[config.mk]
export PLATFORM = asap7
export DESIGN_NAME = muldiv_unit
export DESIGN_NICKNAME = d
export VERILOG_FILES = /design/src/rtl/muldiv_unit.sv
export SDC_FILE = /design/constraint.sdc
export NUM_CORES = 1
export LEC_CHECK = 0
export BUFFER_PORTS_ARGS = -buffer_cell BUFx2_ASAP7_75t_R
export CAP_MARGIN = 30
export CORE_ASPECT_RATIO = 0.7
export CORE_MARGIN = 1.2
export CORE_UTILIZATION = 42
export CORNER = WC
export DETAILED_ROUTE_END_ITERATION = 16
export HOLD_SLACK_MARGIN = 8.0
export PLACE_DENSITY = 0.59
export SETUP_SLACK_MARGIN = 5.0
export SLEW_MARGIN = 5
export SYNTH_ARGS = -nofsm -noshare
export SYNTH_HDL_FRONTEND = slang
export SYNTH_SLANG_ARGS = --single-unit
[constraint.sdc]
# times in ps, capacitances in fF
create_clock -name clk -period 970 [get_ports clk]
set_input_delay 145.5 -clock clk [delete_from_list [all_inputs] [get_ports clk]]
set_output_delay 145.5 -clock clk [all_outputs]
set_load 5 [all_outputs]
[src/rtl/muldiv_unit.sv]
// Iterative signed/unsigned multiply (shift-add) and restoring divide; one op in flight.
// Latency WIDTH+2 cycles (1 for divide-by-zero); start is only accepted while idle, never queued.
module muldiv_unit #(
  parameter int WIDTH = 32
) (
  input  logic             clk,
  input  logic             reset,
  input  logic             start,
  input  logic [1:0]       op,
  input  logic [WIDTH-1:0] a,
  input  logic [WIDTH-1:0] b,
  output logic [WIDTH-1:0] hi,
  output logic [WIDTH-1:0] lo,
  output logic             busy,
  output logic             done,
  output logic             div_zero
);

  localparam int CW = $clog2(WIDTH);
  localparam logic [CW-1:0] LAST = CW'(WIDTH - 1);

  typedef enum logic [1:0] {IDLE, CALC, FIX, DONE} state_t;

  state_t           state, state_nxt;
  logic [CW-1:0]    cnt;
  logic [WIDTH-1:0] work_hi, work_lo, opnd;
  logic             is_div, neg_res, neg_rem;

  // op[1] selects divide, op[0] selects unsigned
  logic             op_signed, a_neg, b_neg, by_zero;
  logic [WIDTH-1:0] mag_a, mag_b;

  assign op_signed = ~op[0];
  assign a_neg     = op_signed & a[WIDTH-1];
  assign b_neg     = op_signed & b[WIDTH-1];
  assign mag_a     = a_neg ? -a : a;
  assign mag_b     = b_neg ? -b : b;
  assign by_zero   = op[1] && (b == '0);

  logic [WIDTH-1:0]   addend;
  logic [WIDTH:0]     sum;
  logic [WIDTH:0]     shifted;
  logic               ge;
  logic [WIDTH-1:0]   diff;
  logic [2*WIDTH-1:0] prod_neg;
  logic [WIDTH-1:0]   fix_hi, fix_lo;

  // Multiply keeps {work_hi, work_lo} as the partial product with the
  // multiplier shifting out of work_lo; divide keeps remainder in work_hi
  // and shifts the dividend out / quotient in through work_lo.
  assign addend   = work_lo[0] ? opnd : '0;
  assign sum      = {1'b0, work_hi} + {1'b0, addend};
  assign shifted  = {work_hi, work_lo[WIDTH-1]};
  assign ge       = shifted >= {1'b0, opnd};
  assign diff     = shifted[WIDTH-1:0] - opnd;
  assign prod_neg = -{work_hi, work_lo};

  always_comb begin
    fix_hi = work_hi;
    fix_lo = work_lo;
    if (is_div) begin
      if (neg_rem) fix_hi = -work_hi;
      if (neg_res) fix_lo = -work_lo;
    end else if (neg_res) begin
      fix_hi = prod_neg[2*WIDTH-1:WIDTH];
      fix_lo = prod_neg[WIDTH-1:0];
    end
  end

  always_comb begin
    state_nxt = state;
    case (state)
      IDLE: if (start) state_nxt = by_zero ? DONE : CALC;
      CALC: if (cnt == LAST) state_nxt = FIX;
      FIX:  state_nxt = DONE;
      DONE: state_nxt = IDLE;
      default: state_nxt = IDLE;
    endcase
  end

  always_ff @(posedge clk or posedge reset) begin
    if (reset) state <= IDLE;
    else       state <= state_nxt;
  end

  always_ff @(posedge clk or posedge reset) begin
    if (reset) begin
      cnt      <= '0;
      work_hi  <= '0;
      work_lo  <= '0;
      opnd     <= '0;
      is_div   <= 1'b0;
      neg_res  <= 1'b0;
      neg_rem  <= 1'b0;
      hi       <= '0;
      lo       <= '0;
      div_zero <= 1'b0;
    end else begin
      case (state)
        IDLE: begin
          if (start) begin
            cnt      <= '0;
            is_div   <= op[1];
            neg_res  <= a_neg ^ b_neg;
            neg_rem  <= a_neg;
            div_zero <= by_zero;
            work_hi  <= '0;
            work_lo  <= op[1] ? mag_a : mag_b;
            opnd     <= op[1] ? mag_b : mag_a;
          end
        end
        CALC: begin
          cnt <= (cnt == LAST) ? '0 : cnt + CW'(1);
          if (is_div) begin
            work_hi <= ge ? diff : shifted[WIDTH-1:0];
            work_lo <= {work_lo[WIDTH-2:0], ge};
          end else begin
            work_hi <= sum[WIDTH:1];
            work_lo <= {sum[0], work_lo[WIDTH-1:1]};
          end
        end
        FIX: begin
          // Result registers update on the edge entering DONE so they are valid while done is high
          work_hi <= fix_hi;
          work_lo <= fix_lo;
          hi      <= fix_hi;
          lo      <= fix_lo;
        end
        default: ;
      endcase
    end
  end

  assign busy = (state != IDLE);
  assign done = (state == DONE);

endmodule

==> results of run 1 <==
## worst max-delay path, cell delays in order, from the launching register on
cell and delay, ps:
DFFASRHQNx1 144, BUFx6f 71, BUFx3 95, AOI21x1 32, OR3x1 50, AND3x1 34
OR5x1 77, AO211x2 38, AND3x1 59, OAI21x1 50, XOR2x2 43, AO32x1 38
OA31x2 41
## power groups by stage
stage,registers (mW),logic [mW],clock network (mW)
after floorplan,0.349,1.65,0
after global placement,0.413,1.88,0
after detailed placement,0.415,1.89,0
after CTS,0.411,1.89,0.196
after global routing,0.421,1.98,0.202
final,0.416,1.92,0.195
## state kept, by name, summed over array words and instances (netlist names)
| signal | cells |
|---|---|
| lo | 32 |
| opnd | 32 |
| div_zero | 1 |
| state | 2 |
| work_hi | 32 |
| work_lo | 32 |
| neg_res | 1 |
| hi | 32 |
| is_div | 1 |
| cnt | 5 |
| neg_rem | 1 |
## cells in the mapped netlist, types with 4 or more instances
library cell	count	area, um2
AND5x1	18	2.10
AO222x2	4	0.700
OA211x2	73	8.51
NOR3x1	16	2.57
OA21x2	131	13.4
AND2x2	193	16.9
OAI21x1	54	6.30
AOI221x1	4	0.816
NAND2x1	130	11.4
AO22x1	19	2.49
OR3x1	90	7.87
AO31x2	13	3.03
BUFx2	194	14.1
OR5x1	17	1.98
AND4x1	41	4.18
NOR2x1	101	8.84
AO32x1	41	4.78
AOI22x1	10	1.46
AND3x1	97	8.49
AO211x2	14	3.27
MAJx2	24	3.15
AOI21x1	43	5.02
OAI22x1	10	1.46
NAND3x1	9	1.44
OR2x2	71	6.21
OA31x2	14	3.06
BUFx3	5	0.437
OA22x2	26	3.79
XNOR2x2	200	32.1
AOI211x1	18	3.15
AO21x1	279	24.4
OR4x1	35	3.57
DFFASRHQNx1	171	64.8
AO221x1	33	4.81
XOR2x2	46	7.38
INVx1	187	8.18
## worst paths after layout
kind                            slack (ps)           to       start  depth (start not counted)
worst max-delay path                   135  work_hi[23]  work_lo[0]                         12
worst min-delay path                    50       lo[10]       reset                          2
worst max register to register         135  work_hi[23]  work_lo[0]                         12
worst min register to register          82       lo[24]      lo[24]                          1
max in group asynchronous              703   work_hi[6]       reset                          3
min in group clk                        50     div_zero       start                          2
## stage by stage
stage	area, um2	instances	hold slack [ps]
2_1_floorplan	306	2614	79.2
3_3_place_gp	313	2830	82.6
3_5_place_dp	313	2832	83.9
4_1_cts	322	2864	42.8
5_1_grt	322	2864	44.5
6_report	322	2864	49.5
## layer usage
metal	wire (um)	vias up	global-route usage
M4	1730	142	0.0741
M5	131	4	0.0183
M3	3860	2344	0.213
M6	5	4	0.000710
M1	-	8851	-
M7	6	-	0.000463
M2	3920	14500	0.348
## layout make-up
class | instances | area [um2] | share of cell area
Inverter | 189 | 8.41 | 0.0261
Tie cell | 171 | 7.48 | 0.0232
Sequential cell | 171 | 64.8 | 0.201
Multi-Input combinational cell | 1884 | 210 | 0.654
Timing Repair Buffer | 214 | 16.3 | 0.0507
Clock buffer | 23 | 6.31 | 0.0196
Tap cell | 203 | 5.92 | 0.0184
Clock inverter | 9 | 2.14 | 0.00666
## cell families (layout without fill, tap and decap cells)
group                    after synthesis  count (layout)  share of synthesized area
adder cells (fa/ha/maj)               26              26                     0.0119
other                                  1             171                   0.000147
buffers and inverters                388             435                     0.0767
AND/OR/NAND/NOR                      818             818                      0.253
AO/OA/AOI/OAI                        792             792                      0.307
XOR/XNOR                             248             248                      0.134
flip-flops                           171             171                      0.217
==> flow_metrics.env, run 1 <==
export IMPL_power_total_mw=2.53
export IMPL_cap_viol_max_count=0
export IMPL_synthCells=2444
export IMPL_min_period_ps=835
export IMPL_hpwl_mm=7.54
export IMPL_wirelength_mm=9.66
export IMPL_cp_data_required_time_ps=1057
export IMPL_gp_congestion=0.624
export IMPL_power_density_nw_per_um2=7880
export IMPL_synth_area_um2=298
export IMPL_port_buffers=135
export IMPL_cts_buffers=17
export IMPL_layout_commonest_cell="AO21x1"
export IMPL_diodes=0
export IMPL_slew_violations=0
export IMPL_nNetsFinal=2719
export IMPL_start_kind="flop"
export IMPL_yosysSeqAreaShare=0.217
export IMPL_rows=81
export IMPL_drtIter0Drc=774
export IMPL_ios=136
export IMPL_die_h_um=24.7
export IMPL_dr_pass1_iters=7
export IMPL_drc_errors=0
export IMPL_grt_pass1_vias=21200
export IMPL_async_flop_share=1.00
export IMPL_area_growth_pct=7.95
export IMPL_path_max_fanout=31
export IMPL_fin_ws_ps=135
export IMPL_pwr_share_clk=0.077
export IMPL_finalSetupTns_ps=0
export IMPL_internal_power_mw=1.33
export IMPL_crit_type="reg -> reg"
export IMPL_grt_pass1_wl_mm=13.7
export IMPL_mostFrequentLayoutCells="278 x AO21x1, 200 x XNOR2x2, 197 x BUFx2"
export IMPL_finalSetupViolCount=0
export IMPL_power_share_sequential=0.164
export IMPL_postCtsHoldBufs=0
export IMPL_postCtsSetupRepairBufs=0
export IMPL_grt_util_all_layers=0.132
export IMPL_rsz0062_at_grt="false"
export IMPL_p_sw_mw=1.20
export IMPL_ys_seq_elements=171
export IMPL_die_width_um=34.2
export IMPL_wl_per_cell_um=3.37
export IMPL_outcome="complete, no violations"
export IMPL_grt_max_degree=68
export IMPL_htree_levels=4
export IMPL_vias=25800
export IMPL_vdd_drop_max_uv=2910
export IMPL_clock_sinks=171
export IMPL_cts_tree="built"
export IMPL_yosysUniqueCellTypes=43
export IMPL_cts_root_buf="BUFx8"
export IMPL_clock_path_buffers=2
export IMPL_pwr_share_comb=0.759
export IMPL_tightest_slew_ps=250
export IMPL_start_util=0.429
export IMPL_swShare=0.475
export IMPL_n_fill_cell=3620
export IMPL_core_area_um2=694
export IMPL_post_place_ws_ps=143
export IMPL_end_kind="flop"
export IMPL_clk_pin_slew_ps=21
export IMPL_post_route_period_util=0.860
export IMPL_clock_latency_ps=124
export IMPL_fin_worst_skew_ps=12.6
export IMPL_hold_viol_final=0
export IMPL_fmax_mhz=1200
export IMPL_cts_resized=0
export IMPL_gr_total_overflow=0
export IMPL_slew_headroom=0.218
export IMPL_final_util=0.463
export IMPL_synth_area_per_cell_um2=0.122
export IMPL_crit_arrival_ps=922
export IMPL_hold_path_class="in -> async"
export IMPL_synthFlopType="DFFASRHQNx1"
export IMPL_via_per_inst=9.03
export IMPL_drtAntennaViolNets=0
export IMPL_drive_gt1_frac=0.401
export IMPL_die_area_um2=845
export IMPL_yosys_warnings=1
export IMPL_power_leakage_nw=3210
No activity file was read; power rests on OpenSTA's default activity.
==> inputs of run 2 (changes only) <==
--- a/config.mk
+++ b/config.mk
@@ -7,13 +7,15 @@
 export LEC_CHECK = 0
 export BUFFER_PORTS_ARGS = -buffer_cell BUFx2_ASAP7_75t_R
 export CAP_MARGIN = 30
+export CELL_PAD_IN_SITES_DETAIL_PLACEMENT = 1
+export CELL_PAD_IN_SITES_GLOBAL_PLACEMENT = 2
 export CORE_ASPECT_RATIO = 0.7
 export CORE_MARGIN = 1.2
-export CORE_UTILIZATION = 42
+export CORE_UTILIZATION = 37
 export CORNER = WC
 export DETAILED_ROUTE_END_ITERATION = 16
 export HOLD_SLACK_MARGIN = 8.0
-export PLACE_DENSITY = 0.59
+export PLACE_DENSITY = 0.75
 export SETUP_SLACK_MARGIN = 5.0
 export SLEW_MARGIN = 5
 export SYNTH_ARGS = -nofsm -noshare
==> run 2 against run 1 <==
Effect of this change: the run now ends with max-slew violations unresolved; cell area up 0.19%; die area up 12%; utilization down 5.8 points; first-iteration DRC count down 8.9%; wire length up 7.7%; worst setup slack worse by 46 ps; clock-buffer cell count down 4; critical path type unchanged; largest power group unchanged.
==> flow_metrics.env, run 2 (synthesis gave the netlist of run 1 again) <==
export IMPL_outcome="complete, but fails checks"
export IMPL_violations="max-slew violations"
export IMPL_finalSetupViolCount=0
export IMPL_end_kind="flop"
export IMPL_via_per_inst=8.92
export IMPL_use_m3=0.206
export IMPL_power_leakage_nw=3210
export IMPL_reg2reg_slack_ps=90
export IMPL_die_h_um=26.1
export IMPL_area_growth_pct=8.16
export IMPL_grt_use_m2=0.343
export IMPL_drtIter0Drc=705
export IMPL_dr_pass1_iters=7
export IMPL_start_util=0.375
export IMPL_drtAntennaViolNets=0
export IMPL_tightest_slew_ps=339
export IMPL_ios=136
export IMPL_gr_max_usage_layer="M2"
export IMPL_grt_util_all_layers=0.128
export IMPL_cts_buffers=17
export IMPL_drive_gt1_frac=0.403
export IMPL_gr_total_overflow=0
export IMPL_slew_violations=36
export IMPL_power_total_mw=2.55
export IMPL_clock_path_buffers=2
export IMPL_mostFrequentLayoutCells="278 x AO21x1, 208 x BUFx2, 200 x XNOR2x2"
export IMPL_grt_pass1_wl_mm=14.6
export IMPL_wl_per_cell_um=3.60
export IMPL_rsz0062_at_grt="false"
export IMPL_postCtsSetupRepairBufs=0
export IMPL_hold_viol_final=0
export IMPL_core_area_um2=795
export IMPL_vias=25800
export IMPL_port_buffers=135
export IMPL_layout_commonest_cell="AO21x1"
export IMPL_crit_arrival_ps=995
export IMPL_crit_type="reg -> reg"
export IMPL_die_area_um2=950
export IMPL_slew_headroom=-0.0594
export IMPL_n_fill_cell=5057
export IMPL_use_m4=0.0671
export IMPL_cts_tree="built"
export IMPL_whs_ps=49.1
export IMPL_drc_errors=0
export IMPL_ff2ff_path_depth=12
export IMPL_start_kind="flop"
export IMPL_min_period_ps=880
export IMPL_cts_resized=0
export IMPL_clk_pin_slew_ps=22
export IMPL_diodes=0
export IMPL_grt_max_degree=94
export IMPL_finalSetupTns_ps=0
export IMPL_vdd_drop_max_uv=2390
export IMPL_post_route_period_util=0.908
export IMPL_fmax_mhz=1140
export IMPL_gp_congestion=0.638
export IMPL_cap_viol_max_count=0
export IMPL_postCtsHoldBufs=0
export IMPL_clock_latency_ps=133
export IMPL_nNetsFinal=2728
export IMPL_rows=87
export IMPL_power_density_nw_per_um2=7910
export IMPL_fin_worst_skew_ps=23.3
export IMPL_wirelength_mm=10.4
export IMPL_cts_root_buf="BUFx8"
export IMPL_path_max_fanout=93
export IMPL_htree_levels=4
export IMPL_clock_sinks=171
export IMPL_grt_pass1_vias=21900
export IMPL_hold_path_class="in -> async"
export IMPL_cp_data_required_time_ps=1085
export IMPL_hpwl_mm=8.21
export IMPL_die_width_um=36.3
-- run 2: power breakdown --
group          switching (mW)  internal [mW]  total [mW]
registers               0.130          0.289       0.419
logic                    1.01          0.929        1.94
clock network          0.0846          0.105       0.189
-- run 2: layer usage --
| metal | wire (um) | vias to the layer above |
|---|---|---|
| M7 | 0 | - |
| M6 | 1 | 0 |
| M5 | 145 | 4 |
| M4 | 1580 | 136 |
| M3 | 4110 | 1948 |
| M2 | 4570 | 14800 |
| M1 | - | 8870 |
-- run 2: final cells by class --
cell class | count | area [um2] | share of cell area
Multi-Input combinational cell | 1884 | 210 | 0.652
Inverter | 189 | 8.43 | 0.0261
Timing Repair Buffer | 223 | 16.7 | 0.0518
Sequential cell | 171 | 64.8 | 0.201
Tap cell | 218 | 6.36 | 0.0197
Clock inverter | 13 | 2.71 | 0.00841
Tie cell | 171 | 7.48 | 0.0232
Clock buffer | 19 | 5.55 | 0.0172
-- run 2: critical path, stage by stage, from the launching register on --
cell and delay [ps]:
DFFASRHQNx1 116, BUFx6f 83, INVx2 102, BUFx2 94, AO32x1 67, AO211x2 45
OA21x2 38, AO21x1 34, AO221x1 45, AOI211x1 26, XNOR2x2 56, AND2x2 29
OR3x1 42
-- run 2: final timing paths --
| check | from | to |
|---|---|---|
| min in group clk | start | div_zero |
| worst min register to register | lo[22] | lo[22] |
| worst min-delay path | reset | lo[20] |
| worst max-delay path | work_lo[0] | work_hi[30] |
| max in group asynchronous | reset | opnd[18] |
| worst max register to register | work_lo[0] | work_hi[30] |
-- run 2: through the flow --
| stage | instances | setup WS [ps] | utilization | instance area [um2] |
|---|---|---|---|---|
| after floorplan | 2614 | 45.0 | - | 306 |
| after global placement | 2856 | 147 | 0.395 | 314 |
| after detailed placement | 2856 | 143 | 0.395 | 314 |
| after CTS | 2888 | 150 | 0.405 | 322 |
| after global routing | 2888 | 105 | 0.405 | 322 |
| final | 2888 | 89.6 | 0.405 | 322 |
==> inputs of run 3 (changes only) <==
--- a/config.mk
+++ b/config.mk
@@ -9,14 +9,13 @@
 export CAP_MARGIN = 30
 export CELL_PAD_IN_SITES_DETAIL_PLACEMENT = 1
 export CELL_PAD_IN_SITES_GLOBAL_PLACEMENT = 2
-export CORE_ASPECT_RATIO = 0.7
-export CORE_MARGIN = 1.2
 export CORE_UTILIZATION = 37
 export CORNER = WC
 export DETAILED_ROUTE_END_ITERATION = 16
 export HOLD_SLACK_MARGIN = 8.0
 export PLACE_DENSITY = 0.75
 export SETUP_SLACK_MARGIN = 5.0
+export SKIP_LAST_GASP = 1
 export SLEW_MARGIN = 5
 export SYNTH_ARGS = -nofsm -noshare
 export SYNTH_HDL_FRONTEND = slang
==> run 3 against run 2 <==
Effect of this change: the flow now finishes without violations; combinational power is essentially flat; register-to-register slack gained 13 ps; total power shrank 0.98%; cell area grew 0.48%; critical path depth shrank 1; critical path type unchanged; critical endpoint is now work_hi[15]; largest power group unchanged.
==> flow_metrics.env, run 3 (synthesis gave the netlist of run 1 again) <==
export IMPL_critPathMaxStageDelay_ps=162
export IMPL_outcome="complete, no violations"
export IMPL_r2r_end="work_hi[15]"
export IMPL_ios=136
export IMPL_gr_total_overflow=0
export IMPL_dr_pass1_iters=4
export IMPL_crit_arrival_ps=977
export IMPL_cts_root_buf="BUFx8"
export IMPL_rsz0062_at_grt="false"
export IMPL_wl_per_cell_um=3.47
export IMPL_cts_tree="built"
export IMPL_die_area_um2=923
export IMPL_postCtsSetupRepairBufs=0
export IMPL_use_m3=0.252
export IMPL_drc_errors=0
export IMPL_cts_buffers=17
export IMPL_postCtsHoldBufs=0
export IMPL_vias=25600
export IMPL_finalSetupTns_ps=0
export IMPL_grt_pass1_vias=22300
export IMPL_clock_latency_ps=125
export IMPL_tightest_slew_ps=258
export IMPL_power_leakage_nw=3210
export IMPL_crit_family="compound AO/OA/AOI/OAI gates"
export IMPL_area_growth_pct=8.68
export IMPL_port_buffers=135
export IMPL_core_area_um2=796
export IMPL_startpoint="work_hi[5]"
export IMPL_n_fill_cell=5138
export IMPL_dp_cells=2895
export IMPL_crit_path_cell_trace="XNOR2x2, AND2x2, AO32x1, AO21x1, OA211x2, AO221x1, AOI21x1, BUFx5, OA211x2, AOI21x1, AO222x2"
export IMPL_clock_path_buffers=2
export IMPL_finalSetupViolCount=0
export IMPL_post_route_period_util=0.894
export IMPL_end_kind="flop"
export IMPL_use_m4=0.0326
export IMPL_cap_viol_max_count=0
export IMPL_reg2reg_slack_ps=103
export IMPL_clk_pin_slew_ps=26
export IMPL_rows=104
export IMPL_stdcell_count=2927
export IMPL_vdd_drop_max_uv=2520
export IMPL_wirelength_m2_mm=4.21
export IMPL_slew_violations=0
export IMPL_grt_pass1_wl_mm=14.5
export IMPL_r2r_start="work_hi[5]"
export IMPL_start_kind="flop"
export IMPL_power_density_nw_per_um2=7800
export IMPL_die_width_um=30.4
export IMPL_endpoint="work_hi[15]"
export IMPL_cp_depth=11
export IMPL_die_h_um=30.4
export IMPL_layout_commonest_cell="AO21x1"
export IMPL_diodes=0
export IMPL_final_util=0.407
export IMPL_cp_data_required_time_ps=1080
export IMPL_clock_sinks=171
export IMPL_slew_headroom=0.193
export IMPL_fmax_mhz=1150
export IMPL_min_period_ps=867
export IMPL_gp_congestion=0.607
export IMPL_path_max_fanout=22
export IMPL_dr_wl_m3_mm=4.76
export IMPL_gr_max_usage_layer="M2"
export IMPL_grt_use_m2=0.323
export IMPL_via_per_inst=8.74
export IMPL_mostFrequentLayoutCells="278 x AO21x1, 201 x BUFx2, 200 x XNOR2x2"
export IMPL_grt_max_degree=55
export IMPL_fin_worst_skew_ps=12.5
export IMPL_wirelength_mm=10.2
export IMPL_crit_type="reg -> reg"
export IMPL_cts_resized=0
export IMPL_critPathBufInv=1
export IMPL_drtAntennaViolNets=0
export IMPL_slowest_stage="DFFASRHQNx1"
export IMPL_hold_viol_final=0
export IMPL_htree_levels=4
export IMPL_hpwl_mm=7.83
export IMPL_hold_path_class="in -> async"
export IMPL_drive_gt1_frac=0.402
export IMPL_wl_m4_mm=1.00
export IMPL_nNetsFinal=2724
export IMPL_drtIter0Drc=622
export IMPL_grt_util_all_layers=0.129
export IMPL_ff2ff_path_depth=11
export IMPL_start_util=0.374
==> run 3: cell types whose count changed in the layout (fill, tap and decap cells not counted), moves of 2 or more <==
cell,change
INVx4,-2
CKINVDCx5p33,+2
INVx5,+2
BUFx2,-7
CKINVDCx6p67,-2
BUFx5,+2
INVx3,-2
==> run 3: layout make-up <==
cell class                      instances  area [um2]  share of cell area
Multi-Input combinational cell       1884         210               0.649
Sequential cell                       171        64.8               0.200
Timing Repair Buffer                  219        16.5              0.0511
Inverter                              189        8.41              0.0260
Tap cell                              261        7.61              0.0235
Tie cell                              171        7.48              0.0231
Clock buffer                           19        5.69              0.0176
Clock inverter                         13        3.03             0.00936
==> run 3: worst register-to-register path, stage delays in order, from the launching register on <==
cell and delay, ps:
DFFASRHQNx1 162, XNOR2x2 90, AND2x2 34, AO32x1 49, AO21x1 36, OA211x2 61
AO221x1 76, AOI21x1 95, BUFx5 99, OA211x2 65, AOI21x1 15, AO222x2 70
==> run 3: through the flow <==
step | cell area, um2 | hold WS, ps | setup slack [ps] | total power, mW
after floorplan | 306 | 79.2 | 45.0 | 2.00
after global placement | 315 | 82.3 | 136 | 2.29
after detailed placement | 315 | 83.9 | 122 | 2.31
after CTS | 324 | 45.3 | 111 | 2.51
after global routing | 324 | 42.9 | 84.0 | 2.61
final | 324 | 47.8 | 103 | 2.53
==> run 3: report_power, final <==
part | leakage (nW) | switching (mW) | internal [mW]
registers | 402 | 0.126 | 0.289
clock network | 155 | 0.0874 | 0.108
logic | 2660 | 0.988 | 0.925
total | 3210 | 1.20 | 1.32
==> run 3: how the worst min path moves through the flow <==
stage               cells past startpoint        to  startpoint  slack (ps)
finish                                  2    lo[18]       reset          48
detailed placement                      1    lo[22]      lo[22]          84
floorplan                               1    hi[23]      hi[23]          79
global route                            2    lo[18]       reset          43
CTS                                     2  div_zero       start          45
global placement                        1    hi[23]      hi[23]          82
==> run 3: metal layers <==
metal  share of wire  vias up
M7                 0        -
M6                 0        0
M5             0.019        0
M4             0.099      142
M3              0.47     1631
M2              0.41    15000
M1                 -     8859
